===== src/rtl/grid_adc_sched_if.sv =====
// Signal bundle for grid_adc_sched: Avalon-MM control slave, request/result
// streams, ADC engine command/response and interrupt.
interface grid_adc_sched_if;
  logic [31:0] avs_ctrl_writedata;
  logic [31:0] avs_ctrl_readdata;
  logic [2:0]  avs_ctrl_address;
  logic [3:0]  avs_ctrl_byteenable;
  logic        avs_ctrl_write;
  logic        avs_ctrl_read;
  logic        avs_ctrl_waitrequest;
  logic        asi_req_valid;
  logic [3:0]  asi_req_ch;
  logic        asi_req_ready;
  logic        cmd_valid;
  logic [3:0]  cmd_ch;
  logic        cmd_ready;
  logic        rsp_valid;
  logic [3:0]  rsp_ch;
  logic [11:0] rsp_data;
  logic        aso_res_valid;
  logic [3:0]  aso_res_ch;
  logic [11:0] aso_res_data;
  logic        irq;

  modport slave (
    input  avs_ctrl_writedata, avs_ctrl_address, avs_ctrl_byteenable,
           avs_ctrl_write, avs_ctrl_read, asi_req_valid, asi_req_ch,
           cmd_ready, rsp_valid, rsp_ch, rsp_data,
    output avs_ctrl_readdata, avs_ctrl_waitrequest, asi_req_ready,
           cmd_valid, cmd_ch, aso_res_valid, aso_res_ch, aso_res_data, irq
  );

  modport master (
    output avs_ctrl_writedata, avs_ctrl_address, avs_ctrl_byteenable,
           avs_ctrl_write, avs_ctrl_read, asi_req_valid, asi_req_ch,
           cmd_ready, rsp_valid, rsp_ch, rsp_data,
    input  avs_ctrl_readdata, avs_ctrl_waitrequest, asi_req_ready,
           cmd_valid, cmd_ch, aso_res_valid, aso_res_ch, aso_res_data, irq
  );
endinterface


===== src/rtl/grid_adc_sched.sv =====
// ADC conversion scheduler: periodic masked channel scans arbitrated
// round-robin against one-shot external requests, with response timeout.
module grid_adc_sched #(
  parameter int unsigned TMO_W = 10
) (
  input  logic            csi_MCLK_clk,
  input  logic            rsi_MRST_reset_n,
  grid_adc_sched_if.slave bus
);
  localparam logic [2:0] ST_IDLE  = 3'd0;
  localparam logic [2:0] ST_ARB   = 3'd1;
  localparam logic [2:0] ST_ISSUE = 3'd2;
  localparam logic [2:0] ST_WAIT  = 3'd3;
  localparam logic [2:0] ST_DONE  = 3'd4;

  logic [2:0]       state;
  logic             run, irq_en, scan_done, tmo_err;
  logic [15:0]      ch_mask, period, scan_cnt, tmr, period_eff, wr_mask;
  logic [3:0]       last_ch, cur_ch, hit_ch;
  logic [11:0]      last_data;
  logic [4:0]       scan_ptr;
  logic             scan_pend, last_ext, cur_ext;
  logic [TMO_W-1:0] tmo_cnt;
  logic [31:0]      rd_mux;
  logic             scan_req, grant_ext, hit_found, tmr_hit, rsp_hit, tmo_hit, busy;
  logic             unused_bits;

  assign unused_bits = ^{bus.avs_ctrl_writedata[31:16], bus.avs_ctrl_byteenable[3:2]};

  always_comb begin
    wr_mask    = {{8{bus.avs_ctrl_byteenable[1]}}, {8{bus.avs_ctrl_byteenable[0]}}};
    period_eff = (period == 16'd0) ? 16'd1 : period;
    tmr_hit    = run && (tmr >= period_eff - 16'd1);
    scan_req   = scan_pend && run;
    grant_ext  = bus.asi_req_valid && (!scan_req || !last_ext);
    rsp_hit    = (state == ST_WAIT) && bus.rsp_valid && (bus.rsp_ch == cur_ch);
    tmo_hit    = (state == ST_WAIT) && !rsp_hit && (&tmo_cnt);
    busy       = (state != ST_IDLE);
    // Lowest enabled channel at or above the scan pointer, from the live mask
    hit_found  = 1'b0;
    hit_ch     = '0;
    for (int unsigned i = 0; i < 16; i++) begin
      if (!hit_found && ch_mask[i] && (5'(i) >= scan_ptr)) begin
        hit_found = 1'b1;
        hit_ch    = 4'(i);
      end
    end
    case (bus.avs_ctrl_address)
      3'd0:    rd_mux = 32'd32;
      3'd1:    rd_mux = 32'hEA68_0010;
      3'd2:    rd_mux = {23'd0, irq_en, 7'd0, run};
      3'd3:    rd_mux = {16'd0, ch_mask};
      3'd4:    rd_mux = {16'd0, period};
      3'd5:    rd_mux = {scan_cnt, 6'd0, tmo_err, scan_done, 7'd0, busy};
      3'd6:    rd_mux = {12'd0, last_ch, 4'd0, last_data};
      default: rd_mux = '0;
    endcase
  end

  assign bus.avs_ctrl_waitrequest = 1'b0;
  assign bus.asi_req_ready        = (state == ST_ARB) && grant_ext;
  assign bus.cmd_valid            = (state == ST_ISSUE);
  assign bus.cmd_ch               = cur_ch;
  assign bus.irq                  = irq_en && (scan_done || tmo_err);

  always_ff @(posedge csi_MCLK_clk or negedge rsi_MRST_reset_n) begin
    if (!rsi_MRST_reset_n) begin
      bus.avs_ctrl_readdata <= '0;
      run       <= 1'b0;
      irq_en    <= 1'b0;
      ch_mask   <= '0;
      period    <= 16'hFFFF;
      scan_done <= 1'b0;
      tmo_err   <= 1'b0;
      scan_cnt  <= '0;
      last_ch   <= '0;
      last_data <= '0;
    end else begin
      bus.avs_ctrl_readdata <= rd_mux;
      if (bus.avs_ctrl_write) begin
        case (bus.avs_ctrl_address)
          3'd2: begin
            if (bus.avs_ctrl_byteenable[0]) run    <= bus.avs_ctrl_writedata[0];
            if (bus.avs_ctrl_byteenable[1]) irq_en <= bus.avs_ctrl_writedata[8];
          end
          3'd3: ch_mask <= (ch_mask & ~wr_mask) | (bus.avs_ctrl_writedata[15:0] & wr_mask);
          3'd4: period  <= (period & ~wr_mask) | (bus.avs_ctrl_writedata[15:0] & wr_mask);
          3'd5: if (bus.avs_ctrl_byteenable[1]) begin
            if (bus.avs_ctrl_writedata[8]) scan_done <= 1'b0;
            if (bus.avs_ctrl_writedata[9]) tmo_err   <= 1'b0;
          end
          default: ;
        endcase
      end
      // Hardware set events take priority over a same-cycle clear
      if (state == ST_DONE) begin
        scan_done <= 1'b1;
        scan_cnt  <= scan_cnt + 16'd1;
      end
      if (tmo_hit) tmo_err <= 1'b1;
      if (rsp_hit) begin
        last_ch   <= cur_ch;
        last_data <= bus.rsp_data;
      end
    end
  end

  always_ff @(posedge csi_MCLK_clk or negedge rsi_MRST_reset_n) begin
    if (!rsi_MRST_reset_n) begin
      state             <= ST_IDLE;
      tmr               <= '0;
      scan_pend         <= 1'b0;
      scan_ptr          <= '0;
      last_ext          <= 1'b0;
      cur_ext           <= 1'b0;
      cur_ch            <= '0;
      tmo_cnt           <= '0;
      bus.aso_res_valid <= 1'b0;
      bus.aso_res_ch    <= '0;
      bus.aso_res_data  <= '0;
    end else begin
      bus.aso_res_valid <= 1'b0;
      if (!run || tmr_hit) tmr <= '0;
      else                 tmr <= tmr + 16'd1;
      // scan_pend covers the whole scan, so an expiry mid-scan is dropped
      if (tmr_hit && (ch_mask != 16'd0) && !scan_pend) begin
        scan_pend <= 1'b1;
        scan_ptr  <= '0;
      end
      case (state)
        ST_IDLE: begin
          if (scan_pend && !run) scan_pend <= 1'b0;
          if (scan_req || bus.asi_req_valid) state <= ST_ARB;
        end
        ST_ARB: begin
          if (grant_ext) begin
            cur_ext  <= 1'b1;
            last_ext <= 1'b1;
            cur_ch   <= bus.asi_req_ch;
            state    <= ST_ISSUE;
          end else if (scan_req) begin
            cur_ext  <= 1'b0;
            last_ext <= 1'b0;
            if (hit_found) begin
              cur_ch   <= hit_ch;
              scan_ptr <= {1'b0, hit_ch} + 5'd1;
              state    <= ST_ISSUE;
            end else begin
              state <= ST_DONE;
            end
          end else begin
            state <= ST_IDLE;
          end
        end
        ST_ISSUE: begin
          if (bus.cmd_ready) begin
            tmo_cnt <= '0;
            state   <= ST_WAIT;
          end
        end
        ST_WAIT: begin
          if (rsp_hit) begin
            state <= ST_IDLE;
            if (cur_ext) begin
              bus.aso_res_valid <= 1'b1;
              bus.aso_res_ch    <= cur_ch;
              bus.aso_res_data  <= bus.rsp_data;
            end else if (!run) begin
              scan_pend <= 1'b0;
            end
          end else if (tmo_hit) begin
            state <= ST_IDLE;
            if (!cur_ext) scan_pend <= 1'b0;
          end else begin
            tmo_cnt <= tmo_cnt + 1'b1;
          end
        end
        ST_DONE: begin
          scan_pend <= 1'b0;
          state     <= ST_IDLE;
        end
        default: state <= ST_IDLE;
      endcase
    end
  end
endmodule


===== src/flat_wrapper.sv =====
// flat-port wrapper written by rule: the top's interface ports become plain ports
module grid_adc_sched_flat 
#(
  parameter int unsigned TMO_W = 10
)
  (csi_MCLK_clk, rsi_MRST_reset_n, bus_avs_ctrl_writedata, bus_avs_ctrl_address, bus_avs_ctrl_byteenable, bus_avs_ctrl_write, bus_avs_ctrl_read, bus_asi_req_valid, bus_asi_req_ch, bus_cmd_ready, bus_rsp_valid, bus_rsp_ch, bus_rsp_data, bus_avs_ctrl_readdata, bus_avs_ctrl_waitrequest, bus_asi_req_ready, bus_cmd_valid, bus_cmd_ch, bus_aso_res_valid, bus_aso_res_ch, bus_aso_res_data, bus_irq);
  grid_adc_sched_if bus_i ();
  input  logic csi_MCLK_clk;
  input  logic rsi_MRST_reset_n;
  input wire logic [$bits(bus_i.avs_ctrl_writedata)-1:0] bus_avs_ctrl_writedata;
  input wire logic [$bits(bus_i.avs_ctrl_address)-1:0] bus_avs_ctrl_address;
  input wire logic [$bits(bus_i.avs_ctrl_byteenable)-1:0] bus_avs_ctrl_byteenable;
  input wire logic [$bits(bus_i.avs_ctrl_write)-1:0] bus_avs_ctrl_write;
  input wire logic [$bits(bus_i.avs_ctrl_read)-1:0] bus_avs_ctrl_read;
  input wire logic [$bits(bus_i.asi_req_valid)-1:0] bus_asi_req_valid;
  input wire logic [$bits(bus_i.asi_req_ch)-1:0] bus_asi_req_ch;
  input wire logic [$bits(bus_i.cmd_ready)-1:0] bus_cmd_ready;
  input wire logic [$bits(bus_i.rsp_valid)-1:0] bus_rsp_valid;
  input wire logic [$bits(bus_i.rsp_ch)-1:0] bus_rsp_ch;
  input wire logic [$bits(bus_i.rsp_data)-1:0] bus_rsp_data;
  output wire logic [$bits(bus_i.avs_ctrl_readdata)-1:0] bus_avs_ctrl_readdata;
  output wire logic [$bits(bus_i.avs_ctrl_waitrequest)-1:0] bus_avs_ctrl_waitrequest;
  output wire logic [$bits(bus_i.asi_req_ready)-1:0] bus_asi_req_ready;
  output wire logic [$bits(bus_i.cmd_valid)-1:0] bus_cmd_valid;
  output wire logic [$bits(bus_i.cmd_ch)-1:0] bus_cmd_ch;
  output wire logic [$bits(bus_i.aso_res_valid)-1:0] bus_aso_res_valid;
  output wire logic [$bits(bus_i.aso_res_ch)-1:0] bus_aso_res_ch;
  output wire logic [$bits(bus_i.aso_res_data)-1:0] bus_aso_res_data;
  output wire logic [$bits(bus_i.irq)-1:0] bus_irq;
  assign bus_i.avs_ctrl_writedata = bus_avs_ctrl_writedata;
  assign bus_i.avs_ctrl_address = bus_avs_ctrl_address;
  assign bus_i.avs_ctrl_byteenable = bus_avs_ctrl_byteenable;
  assign bus_i.avs_ctrl_write = bus_avs_ctrl_write;
  assign bus_i.avs_ctrl_read = bus_avs_ctrl_read;
  assign bus_i.asi_req_valid = bus_asi_req_valid;
  assign bus_i.asi_req_ch = bus_asi_req_ch;
  assign bus_i.cmd_ready = bus_cmd_ready;
  assign bus_i.rsp_valid = bus_rsp_valid;
  assign bus_i.rsp_ch = bus_rsp_ch;
  assign bus_i.rsp_data = bus_rsp_data;
  assign bus_avs_ctrl_readdata = bus_i.avs_ctrl_readdata;
  assign bus_avs_ctrl_waitrequest = bus_i.avs_ctrl_waitrequest;
  assign bus_asi_req_ready = bus_i.asi_req_ready;
  assign bus_cmd_valid = bus_i.cmd_valid;
  assign bus_cmd_ch = bus_i.cmd_ch;
  assign bus_aso_res_valid = bus_i.aso_res_valid;
  assign bus_aso_res_ch = bus_i.aso_res_ch;
  assign bus_aso_res_data = bus_i.aso_res_data;
  assign bus_irq = bus_i.irq;
  grid_adc_sched #(.TMO_W(TMO_W)) u_core (.csi_MCLK_clk(csi_MCLK_clk), .rsi_MRST_reset_n(rsi_MRST_reset_n), .bus(bus_i));
endmodule

===== config.mk =====
export PLATFORM = ihp-sg13g2
export DESIGN_NAME = grid_adc_sched_flat
export DESIGN_NICKNAME = d
export VERILOG_FILES = /design/src/rtl/grid_adc_sched_if.sv /design/src/rtl/grid_adc_sched.sv /design/src/flat_wrapper.sv
export SDC_FILE = /design/constraint.sdc
export NUM_CORES = 1
export LEC_CHECK = 0
export ABC_AREA = 1
export BUFFER_PORTS_ARGS = -buffer_cell sg13g2_buf_2
export CAP_MARGIN = 20
export CORE_ASPECT_RATIO = 0.6
export CORE_MARGIN = 22
export CORE_UTILIZATION = 30
export DETAILED_ROUTE_END_ITERATION = 8
export PLACE_DENSITY_LB_ADDON = 0.05
export SLEW_MARGIN = 10
export SYNTH_ARGS = -nofsm -noshare
export SYNTH_HDL_FRONTEND = slang
export SYNTH_SLANG_ARGS = --single-unit

===== constraint.sdc =====
create_clock -name csi_MCLK_clk -period 3.55 [get_ports csi_MCLK_clk]
set_input_delay 0.1775 -clock csi_MCLK_clk [delete_from_list [all_inputs] [get_ports csi_MCLK_clk]]
set_output_delay 0.1775 -clock csi_MCLK_clk [all_outputs]
set_load 0.02 [all_outputs]

==> key figures, run 1 <==
Final layout
  – Util after Layout: 37.45%
  – Multi-input logic area: 5403 um2
  – P&R area growth vs syn: 23.20%
  – Filler cell count: 3036
  – Register Area: 7691 um2
  – Share of post-route cells with drive strength above 1: 22.02%
  – Ant diodes: 0
  – Final #Nets: 1164

Synth
  – Top-count cell post-synth: dfrbpq_1
  – Warnings, synthesis: 1
  – Synth cell types: 39
  – Yosys top cell area share: 54.26%
  – Syn Area/Cell: 15.47 um2
  – Register bit total from synthesis: 157
  – Mapped Nets: 982
  – Post-synth top flop: dfrbpq_1
  – Register area share after synthesis: 54.26%
  – Synth area leader: dfrbpq_1
  – Synth cell count leaders: 157 x dfrbpq_1, 147 x nand2_1, 127 x inv_1
  – Gate Count Post-Synth: 916
  – Ranking of synthesized cells by area: dfrbpq_1 54%, nand2_1 7.5%, nor2_1 5.3%
  – Mapped Area: 14170 um2

Timing
  – Worst-margin pin slew: 0.4355 ns
  – Fmax: 412.8 MHz
  – Slew Limit Headroom: 82.63%
  – Hold WS: 0.04293 ns
  – Tcrit/Tclk final: 68.23%
  – Final Hold Vio Count: 0
  – RSZ-0062 raised after global routing: no
  – Pins over their fanout limit: 1
  – Final setup vio count: 0
  – Final setup TNS: 0 ns
  – Slew Viols, Final: 0
  – Post-route minimum period: 2.422 ns
  – Worst Skew: 0.006108 ns

Die
  – Initial core utilization: 30.40%
  – Die height: 212.4 um
  – Die area: 68940 um2
  – Num rows: 44
  – Top-Level Pins: 123
  – Tap Cells: 0
  – Core Footprint: 46620 um2
  – Die width: 324.6 um

Critical path
  – Crit path arrival time: 2.57 ns
  – CP Capture Type: register
  – Critical Path RT: 3.70 ns
  – Crit path launch: u_core.period[12]$_DFFE_PN1P_
  – Origin of the critical flop-to-flop path: u_core.period[12]$_DFFE_PN1P_
  – Critical Path Start Type: register
  – CP Max Fanout: 8
  – CP Class: reg -> reg

Global route
  – All-layer global routing usage: 6.202%
  – Vias in the first global route: 7033
  – First-pass GRT wire length: 48.48 mm
  – Initial antenna violation count: 0
  – Pin count of the biggest net entering global routing: 17
  – Overflow after GRT: 0

Routing
  – Post-DR vias/cell: 5.646
  – # DRC: 0
  – Vias: 6205
  – Detailed Routing Iterations Pass 1: 4
  – Routed WL: 32.11 mm
  – Antenna-violating nets left: 0
  – DR iter-0 viols: 123
  – WL/cell: 29.22 um

Hold path
  – Hold_sp: bus_avs_ctrl_writedata[12]
  – Min-Delay Path Class: in -> reg

Clocking
  – Cts bufs inserted: 49
  – Clock Path Buffers: 3
  – Root Driver: buf_16
  – # resized after CTS: 0
  – CTS tree: built
  – Reg clk slew, reported paths: 0.02 ns
  – H-tree levels: 5
  – Clock sink count: 157
  – Setup Buffers After CTS: 0
  – Hold Buf Count CTS: 0
  – Clock Latency Late Sink: 0.29 ns

Place
  – Hpwl dp: 26.44 mm
  – GPL Wtd Cong: 0.5174
  – Port buffer count: 102

Job
  – Max-cap violation count: 0

Power
  – Pint: 5086 uW
  – Power Dens Cells: 366.9 nW/um2
  – Sw Ratio: 20.59%
  – Worst vdd ir: 0.003994 V
  – Psw: 1319 uW
  – Clk network pwr share: 42.6%
  – Lkg Pwr: 1.917 uW
  – Sequential share of power: 46.6%
  – Comb pwr share: 10.8%

Outcome
  – Violated checks: max-fanout violations
  – Status: complete, but fails checks
## critical path, cell delays in order (launching register included)
cell      delay [ns]
dfrbpq_1        0.25
nand2_1         0.09
nor3_1          0.27
nand2_2         0.17
nand3_1         0.15
xnor2_1         0.10
a21oi_1         0.08
nand2_1         0.07
nand2_1         0.04
nand2_1         0.06
nand2_2         0.04
nand2_2         0.04
nand2_2         0.03
nand2_1         0.06
nand2_2         0.04
nand2_2         0.05
nand2_2         0.04
nand3_1         0.35
buf_1           0.25
nor3_1          0.10
## routing by layer
metal	share of wire [%]	vias up	wire length [um]	track usage, %
Metal3	56	9	18140	12.91
Metal1	-	3410	-	-
Metal4	0.090	0	29	0
Metal5	0	-	0	0
Metal2	43	2786	13940	11.64
## cell type report
type                       instances  share of cell area, %
sequential                       157                  44.05
multi-input combinational        592                  30.94
clock buffer                      49                  12.73
timing repair buffer             154                  7.461
inverter                         143                  4.686
clock inverter                     3                0.09352
tie                                1                0.04156
## cells in the final DEF, fill, tap and decap left out, drive strengths merged, types with 5 or more instances in the layout
cell type,n
inv,146
nor2,127
dfrbpq,157
nor2b,7
a21oi,69
xnor2,21
o21ai,68
nand2b,13
a22oi,10
buf,203
nand3,35
nand4,11
a21o,5
nor3,32
nand2,173
## kinds of logic after synthesis
kind of cell,share of synthesized area [%]
and+or+nand+nor,25.13
buffers and inverters,7.565
DFF,54.26
AOI/OAI and AO/OA,10.38
xor gates and xnor gates,2.355
muxes,0.2560
other,0.05120
## power groups by stage
stage               Combinational [uW]  Sequential [uW]  Clock (uW)
finish                             691             2990        2730
global route                       790             3020        2840
CTS                                716             2990        2760
detailed placement                 714             3010           0
global placement                   716             3010           0
floorplan                          364             3020           0
## state kept, by name (all words and copies together) (netlist names), 3 cells and up
| register | cells |
|---|---|
| u_core.last_data | 12 |
| u_core.state | 3 |
| u_core.scan_cnt | 16 |
| u_core.tmr | 16 |
| u_core.scan_ptr | 5 |
| u_core.tmo_cnt | 10 |
| u_core.bus.cmd_ch | 4 |
| u_core.ch_mask | 16 |
| u_core.bus.aso_res_data | 12 |
| u_core.bus.avs_ctrl_readdata | 32 |
| u_core.period | 16 |
| u_core.bus.aso_res_ch | 4 |
| u_core.last_ch | 4 |
## path summary, 6_finish.rpt
path | end | slack, ns | cells past startpoint
hold reg to reg | u_core.scan_cnt[9]$_DFFE_PN0P_ | 0.28 | 1
min in group asynchronous | u_core.scan_cnt[0]$_DFFE_PN0P_ | 0.15 | 1
setup reg to reg | u_core.tmr[6]$_DFF_PN0_ | 1.13 | 19
setup / recovery | u_core.tmr[6]$_DFF_PN0_ | 1.13 | 19
max in group asynchronous | u_core.bus.avs_ctrl_readdata[3]$_DFF_PN0_ | 2.42 | 5
hold / removal | u_core.period[12]$_DFFE_PN1P_ | 0.04 | 2
## stage by stage
| stage | power [uW] | cell area [um2] | setup slack, ns | instances |
|---|---|---|---|---|
| floorplan | 3384 | 14170 | 1.837 | 916 |
| global placement | 3724 | 15220 | 1.010 | 1047 |
| detailed placement | 3721 | 15220 | 0.9764 | 1047 |
| CTS | 6465 | 17460 | 1.000 | 1099 |
| global route | 6651 | 17460 | 0.7484 | 1099 |
| finish | 6408 | 17460 | 1.128 | 1099 |
No activity file was read; power rests on OpenSTA's default activity.
==> inputs of run 2 (changes only) <==
==> constraint.sdc (replaced) <==
create_clock -name csi_MCLK_clk -period 2.2 [get_ports csi_MCLK_clk]
set_input_delay 0.11 -clock csi_MCLK_clk [delete_from_list [all_inputs] [get_ports csi_MCLK_clk]]
set_output_delay 0.11 -clock csi_MCLK_clk [all_outputs]
set_load 0.02 [all_outputs]
==> key figures, run 2 (synthesized netlist as in run 1, its figures left out) <==
Final layout
  – Commonest non-fill, non-tap cell in the layout: dfrbpq_1 (unchanged)
  – Register Area: 7699 um2 (was 7691 um2)
  – Finished Cell Area: 18100 um2 (was 17460 um2)
  – Multi-input logic area: 5407 um2 (was 5403 um2)
  – P&R area growth vs syn: 27.66% (was 23.20%)
  – Ant diodes: 0 (unchanged)
  – Final #Nets: 1220 (was 1164)
  – Filler cell count: 2981 (was 3036)
  – Max reg flops: 32 (unchanged)
  – Filler-free cell count of the finished design: 1155 (was 1099)
  – Reg with most FFs: u_core.bus.avs_ctrl_readdata (unchanged)
  – Highest-count cells in the layout ignoring fill and taps: 153 x dfrbpq_1, 146 x nand2_1, 129 x inv_1 (was 157 x dfrbpq_1, 147 x nand2_1, 130 x inv_1)
  – Share of post-route cells with drive strength above 1: 22.34% (was 22.02%)

Job
  – Max-cap violation count: 0 (unchanged)

Timing
  – Worst-margin pin slew: 0.3234 ns (was 0.4355 ns)
  – Final setup TNS: 0 ns (unchanged)
  – Post-route minimum period: 2.013 ns (was 2.422 ns)
  – Final Hold Vio Count: 0 (unchanged)
  – Slew Viols, Final: 0 (unchanged)
  – Pins over their fanout limit: 1 (unchanged)
  – Fmax: 496.7 MHz (was 412.8 MHz)
  – Slew Limit Headroom: 87.10% (was 82.63%)
  – Worst Skew: 0.006145 ns (was 0.006108 ns)
  – Final WS setup: 0.1867 ns (was 1.128 ns)
  – Final setup vio count: 0 (unchanged)
  – Tcrit/Tclk final: 91.51% (was 68.23%)

Place
  – Place WS: 0.04757 ns (was 0.9764 ns)
  – Hpwl dp: 26.89 mm (was 26.44 mm)
  – Port buffer count: 102 (unchanged)
  – Placed instance area: 15480 um2 (was 15220 um2)
  – Dpl cells: 1077 (was 1047)
  – GPL Wtd Cong: 0.5207 (was 0.5174)

Die
  – Initial core utilization: 30.40% (unchanged)
  – Die area: 68940 um2 (unchanged)
  – Die height: 212.4 um (unchanged)
  – Top-Level Pins: 123 (unchanged)
  – Tap Cells: 0 (unchanged)
  – Core Footprint: 46620 um2 (unchanged)
  – Die width: 324.6 um (unchanged)
  – Num rows: 44 (unchanged)

Global route
  – Pin count of the biggest net entering global routing: 17 (unchanged)
  – Vias in the first global route: 7144 (was 7033)
  – All-layer global routing usage: 6.314% (was 6.202%)
  – First-pass GRT wire length: 49.20 mm (was 48.48 mm)
  – Initial antenna violation count: 0 (unchanged)
  – Overflow after GRT: 0 (unchanged)

Power
  – Pint: 8252 uW (was 5086 uW)
  – Clk network pwr share: 42.5% (was 42.6%)
  – Worst vdd ir: 0.009433 V (was 0.003994 V)
  – Lkg Pwr: 1.892 uW (was 1.917 uW)
  – Sequential share of power: 46.0% (was 46.6%)
  – Psw: 2164 uW (was 1319 uW)
  – Comb pwr share: 11.5% (was 10.8%)
  – Sw Ratio: 20.77% (was 20.59%)
  – Power Dens Cells: 575.7 nW/um2 (was 366.9 nW/um2)

Hold path
  – Hold depth: 3 (was 2)
  – Hold_sp: bus_rsp_data[10] (was bus_avs_ctrl_writedata[12])
  – Min-Delay Path Class: in -> reg (unchanged)

Routing
  – WL/cell: 28.63 um (was 29.22 um)
  – Antenna-violating nets left: 0 (unchanged)
  – Detailed Routing Iterations Pass 1: 4 (unchanged)
  – Post-DR vias/cell: 5.576 (was 5.646)
  – Routed WL: 33.06 mm (was 32.11 mm)
  – Vias: 6440 (was 6205)
  – # DRC: 0 (unchanged)
  – DR iter-0 viols: 176 (was 123)

Critical path
  – Crit path launch: u_core.period[14]$_DFFE_PN1P_ (was u_core.period[12]$_DFFE_PN1P_)
  – Crit-path max cell delay: 0.19 ns (was 0.35 ns)
  – R2R depth: 24 (was 19)
  – Crit path arrival time: 2.18 ns (was 2.57 ns)
  – CP Class: reg -> reg (unchanged)
  – Crit-path cells: inv_1 > nor3_1 > buf_1 > nand2_2 > nand3_1 > buf_2 > buf_1 > a21oi_1 > nor2_1 > nand2_1 > nand2_1 > nand2_1 > nand2_1 > nand2_2 > nand2_2 > nand2_2 > nand2_1 > nand2_2 > nand2_2 > nand2_2 > nand3_1 > buf_4 > buf_1 > nor3_2 (was nand2_1 > nor3_1 > nand2_2 > nand3_1 > xnor2_1 > a21oi_1 > nand2_1 > nand2_1 > nand2_1 > nand2_2 > nand2_2 > nand2_2 > nand2_1 > nand2_2 > nand2_2 > nand2_2 > nand3_1 > buf_1 > nor3_1)
  – Origin of the critical flop-to-flop path: u_core.period[14]$_DFFE_PN1P_ (was u_core.period[12]$_DFFE_PN1P_)
  – Critical Path Start Type: register (unchanged)
  – CP Capture Type: register (unchanged)
  – Critical Path RT: 2.37 ns (was 3.70 ns)
  – Critical-path top delay cell: dfrbpq_1 (was nand3_1)
  – Most frequent CP cell: nand2_2 (unchanged)
  – CP Max Fanout: 3 (was 8)

Clocking
  – Clock Latency Late Sink: 0.29 ns (about the same)
  – Clock sink count: 157 (unchanged)
  – CTS tree: built (unchanged)
  – Reg clk slew, reported paths: 0.02 ns (about the same)
  – Root Driver: buf_16 (unchanged)
  – Clock Path Buffers: 3 (unchanged)
  – H-tree levels: 5 (unchanged)
  – Cts bufs inserted: 49 (unchanged)

Outcome
  – Violated checks: max-fanout violations (unchanged)
  – Status: complete, but fails checks (unchanged)
==> run 2: cell count changes in the layout (fill, tap and decap cells not counted), sizes merged <==
| cell | delta |
|---|---|
| dlygate4sd3 | +17 |
| buf | +39 |
==> run 2: layer usage <==
metal	wire, um	track usage, %
Metal2	14550	12.11
Metal3	18300	12.95
Metal4	48	0
Metal5	168	0
==> run 2: layout make-up <==
class | count | area share, %
inverters | 143 | 4.532
clock buffers | 49 | 12.28
repair buffers | 210 | 10.63
clock inverters | 3 | 0.09024
flip-flops and latches | 157 | 42.54
tie cells | 1 | 0.04011
multi-input cells | 592 | 29.88
==> run 2: through the flow <==
| step | total power [uW] | hold slack [ns] | utilization [%] |
|---|---|---|---|
| 6_report | 10420 | 0.03042 | 38.81 |
| 5_1_grt | 10820 | 0.01133 | 38.81 |
| 4_1_cts | 10510 | 0.0003563 | 38.59 |
| 3_5_place_dp | 6032 | 0.2691 | 33.20 |
| 3_3_place_gp | 6040 | 0.2700 | 33.20 |
| 2_1_floorplan | 5460 | 0.1917 | - |
==> run 2: critical path: cells and delay by family, from the launching register on <==
| kind | cells | cell delay, ns |
|---|---|---|
| compound gates | 1 | 0.07 |
| buf+inv | 6 | 0.62 |
| flops | 1 | 0.19 |
| simple gates | 17 | 1.02 |
==> run 2: final timing paths <==
path	to	slack, ns
worst min register to register	u_core.scan_cnt[9]$_DFFE_PN0P_	0.28
worst max-delay path	u_core.tmr[9]$_DFF_PN0_	0.19
min in group asynchronous	u_core.ch_mask[13]$_DFFE_PN0P_	0.07
worst max register to register	u_core.tmr[9]$_DFF_PN0_	0.19
max in group asynchronous	u_core.bus.avs_ctrl_readdata[2]$_DFF_PN0_	1.44
worst min-delay path	u_core.bus.aso_res_data[10]$_DFFE_PN0P_	0.03
==> run 2: power by group through the flow <==
stage / registers (uW) / clock network (uW) / logic [uW]
finish: 4800 / 4420 / 1200
global route: 4850 / 4610 / 1360
CTS: 4810 / 4470 / 1230
detailed placement: 4830 / 0 / 1200
global placement: 4830 / 0 / 1210
floorplan: 4870 / 0 / 587
==> run 2: what timing repair did <==
item	CTS	global route
gates resized for setup	0	8
endpoints found under the setup margin	0	23
endpoints found under the hold margin	24	0
hold buffers	17	0
setup buffers	0	9
==> inputs of run 3 (changes only) <==
--- a/config.mk
+++ b/config.mk
@@ -8,7 +8,7 @@
 export ABC_AREA = 1
 export BUFFER_PORTS_ARGS = -buffer_cell sg13g2_buf_2
 export CAP_MARGIN = 20
-export CORE_ASPECT_RATIO = 0.6
+export CORE_ASPECT_RATIO = 2
 export CORE_MARGIN = 22
 export CORE_UTILIZATION = 30
 export DETAILED_ROUTE_END_ITERATION = 8
==> key figures, run 3 (synthesized netlist as in run 1, its figures left out) <==
Die
  – Die area: 69470 um2 (was 68940 um2)
  – Top-Level Pins: 123 (unchanged)
  – Initial core utilization: 30.14% (was 30.40%)
  – Core Footprint: 47030 um2 (was 46620 um2)
  – Die width: 197.7 um (was 324.6 um)
  – Num rows: 81 (was 44)
  – Tap Cells: 0 (unchanged)
  – Die height: 351.4 um (was 212.4 um)

Global route
  – Vias in the first global route: 6751 (was 7144)
  – Overflow after GRT: 0 (unchanged)
  – Pin count of the biggest net entering global routing: 17 (unchanged)
  – All-layer global routing usage: 6.473% (was 6.314%)
  – Initial antenna violation count: 0 (unchanged)
  – First-pass GRT wire length: 48.66 mm (was 49.20 mm)

Hold path
  – Min-Delay Path Class: in -> reg (unchanged)

Timing
  – Hold WS: 0.02651 ns (was 0.03042 ns)
  – Pins over their fanout limit: 1 (unchanged)
  – Worst Skew: 0.01576 ns (was 0.006145 ns)
  – Worst-margin pin slew: 0.5830 ns (was 0.3234 ns)
  – Post-route minimum period: 2.019 ns (was 2.013 ns)
  – Final setup TNS: 0 ns (unchanged)
  – Slew Limit Headroom: 76.75% (was 87.10%)
  – Fmax: 495.2 MHz (was 496.7 MHz)
  – Final setup vio count: 0 (unchanged)
  – Slew Viols, Final: 0 (unchanged)
  – Tcrit/Tclk final: 91.78% (was 91.51%)
  – Final Hold Vio Count: 0 (unchanged)

Clocking
  – H-tree levels: 5 (unchanged)
  – Clock Path Buffers: 3 (unchanged)
  – Reg clk slew, reported paths: 0.02 ns (about the same)
  – CTS tree: built (unchanged)
  – Clock sink count: 157 (unchanged)
  – Root Driver: buf_16 (unchanged)
  – Cts bufs inserted: 49 (unchanged)
  – Clock Latency Late Sink: 0.30 ns (was 0.29 ns)

Outcome
  – Status: complete, but fails checks (unchanged)
  – Violated checks: max-fanout violations (unchanged)

Routing
  – Routed WL: 32.55 mm (was 33.06 mm)
  – # DRC: 0 (unchanged)
  – Metal3 Routed Length: 13.00 mm (was 18.30 mm)
  – Antenna-violating nets left: 0 (unchanged)
  – Detailed Routing Iterations Pass 1: 4 (unchanged)
  – Max Used Layer: Metal4 (was Metal5)
  – DR iter-0 viols: 307 (was 176)
  – WL/cell: 27.97 um (was 28.63 um)
  – Metal2 wire length: 19.01 mm (was 14.55 mm)
  – Post-DR vias/cell: 5.515 (was 5.576)
  – Vias: 6419 (was 6440)
  – Metal4 wire length: 547 um (was 48 um)

Final layout
  – P&R area growth vs syn: 28.87% (was 27.66%)
  – Ant diodes: 0 (unchanged)
  – Max reg flops: 32 (unchanged)
  – Share of post-route cells with drive strength above 1: 22.34% (about the same)
  – Commonest non-fill, non-tap cell in the layout: dfrbpq_1 (unchanged)
  – Reg with most FFs: u_core.bus.avs_ctrl_readdata (unchanged)
  – Finished Cell Area: 18270 um2 (was 18100 um2)
  – Final #Nets: 1229 (was 1220)
  – Filler-free cell count of the finished design: 1164 (was 1155)
  – Highest-count cells in the layout ignoring fill and taps: 153 x dfrbpq_1, 146 x nand2_1, 129 x inv_1 (unchanged)

Place
  – Port buffer count: 102 (unchanged)
  – Placed instance area: 15480 um2 (unchanged)
  – Dpl cells: 1077 (unchanged)
  – GPL Wtd Cong: 0.5169 (was 0.5207)
  – Hpwl dp: 26.37 mm (was 26.89 mm)

Power
  – Power Dens Cells: 569.8 nW/um2 (was 575.7 nW/um2)
  – Sequential share of power: 46.1% (was 46.0%)
  – Worst vdd ir: 0.01156 V (was 0.009433 V)
  – Lkg Pwr: 1.905 uW (was 1.892 uW)
  – Pint: 8267 uW (was 8252 uW)
  – Sw Ratio: 20.55% (was 20.77%)
  – Clk network pwr share: 42.2% (was 42.5%)
  – Comb pwr share: 11.6% (was 11.5%)
  – Total power: 10410 uW (was 10420 uW)
  – Psw: 2139 uW (was 2164 uW)

Critical path
  – Critical Path RT: 2.38 ns (was 2.37 ns)
  – CP Class: reg -> reg (unchanged)
  – Critical Path Start Type: register (unchanged)
  – CP Capture Type: register (unchanged)
  – Crit path arrival time: 2.20 ns (was 2.18 ns)
  – CP Max Fanout: 4 (was 3)

Job
  – Max-cap violation count: 0 (unchanged)
[run 3: layout make-up]
cell class	count	area, um2
fill	3024	28760
timing repair buffer	219	2090
inverter	143	820.1
clock inverter	3	16.33
multi-input combinational	592	5411
tie	1	7.258
clock buffer	49	2223
sequential	157	7699
[run 3: worst max-delay path, cell delays in order, from the launching register on]
cell and delay (ns):
dfrbpq_1 0.23, nand2_2 0.08, inv_1 0.11, nor2_1 0.07
o21ai_1 0.16, nand2_2 0.11, nor2_2 0.10, nand3_1 0.16
a21oi_2 0.11, o21ai_1 0.10, nand3_1 0.11, inv_1 0.06
nand2b_2 0.04, nor2_2 0.04, nor3_2 0.13, nand2_2 0.11
nand2_2 0.06, nand2_2 0.04, nand3_1 0.04, nand2_1 0.05
[run 3: through the flow]
step                      setup slack [ns]  utilization, %
after floorplan                     0.4874               -
after global routing              -0.01284           38.84
after detailed placement            0.1140           32.91
after CTS                           0.1122           38.50
final                               0.1807           38.84
after global placement              0.1414           32.91
[run 3: timing repair]
item	CTS	global route
gates resized for setup	0	9
endpoints found under the hold margin	41	3
setup endpoints to repair	0	25
setup buffers	0	8
hold buffers	24	3
[run 3: worst paths after layout]
kind                                                 start                                      end  slack, ns  cells past startpoint
max                           u_core.scan_ptr[0]$_DFF_PN0_             u_core.scan_ptr[2]$_DFF_PN0_       0.18                     19
min reg2reg                u_core.scan_cnt[15]$_DFFE_PN0P_          u_core.scan_cnt[15]$_DFFE_PN0P_       0.28                      1
min                                       bus_rsp_data[11]  u_core.bus.aso_res_data[11]$_DFFE_PN0P_       0.03                      3
max reg2reg                   u_core.scan_ptr[0]$_DFF_PN0_             u_core.scan_ptr[2]$_DFF_PN0_       0.18                     19
max in group asynchronous                 rsi_MRST_reset_n            u_core.period[15]$_DFFE_PN1P_       1.39                      4
min in group asynchronous                 rsi_MRST_reset_n          u_core.last_data[5]$_DFFE_PN0P_       0.17                      2
[run 3: power groups by stage]
stage / Sequential [uW] / Clock, uW / Combinational (uW)
global placement: 4830 / 0 / 1200
global route: 4850 / 4590 / 1370
finish: 4800 / 4400 / 1210
floorplan: 4870 / 0 / 587
CTS: 4810 / 4460 / 1240
detailed placement: 4830 / 0 / 1210
[run 3: layer usage]
metal,global-route usage [%],vias to the layer above
Metal1,-,3568
Metal3,9.332,73
Metal5,0,-
Metal4,0,0
Metal2,17.49,2778
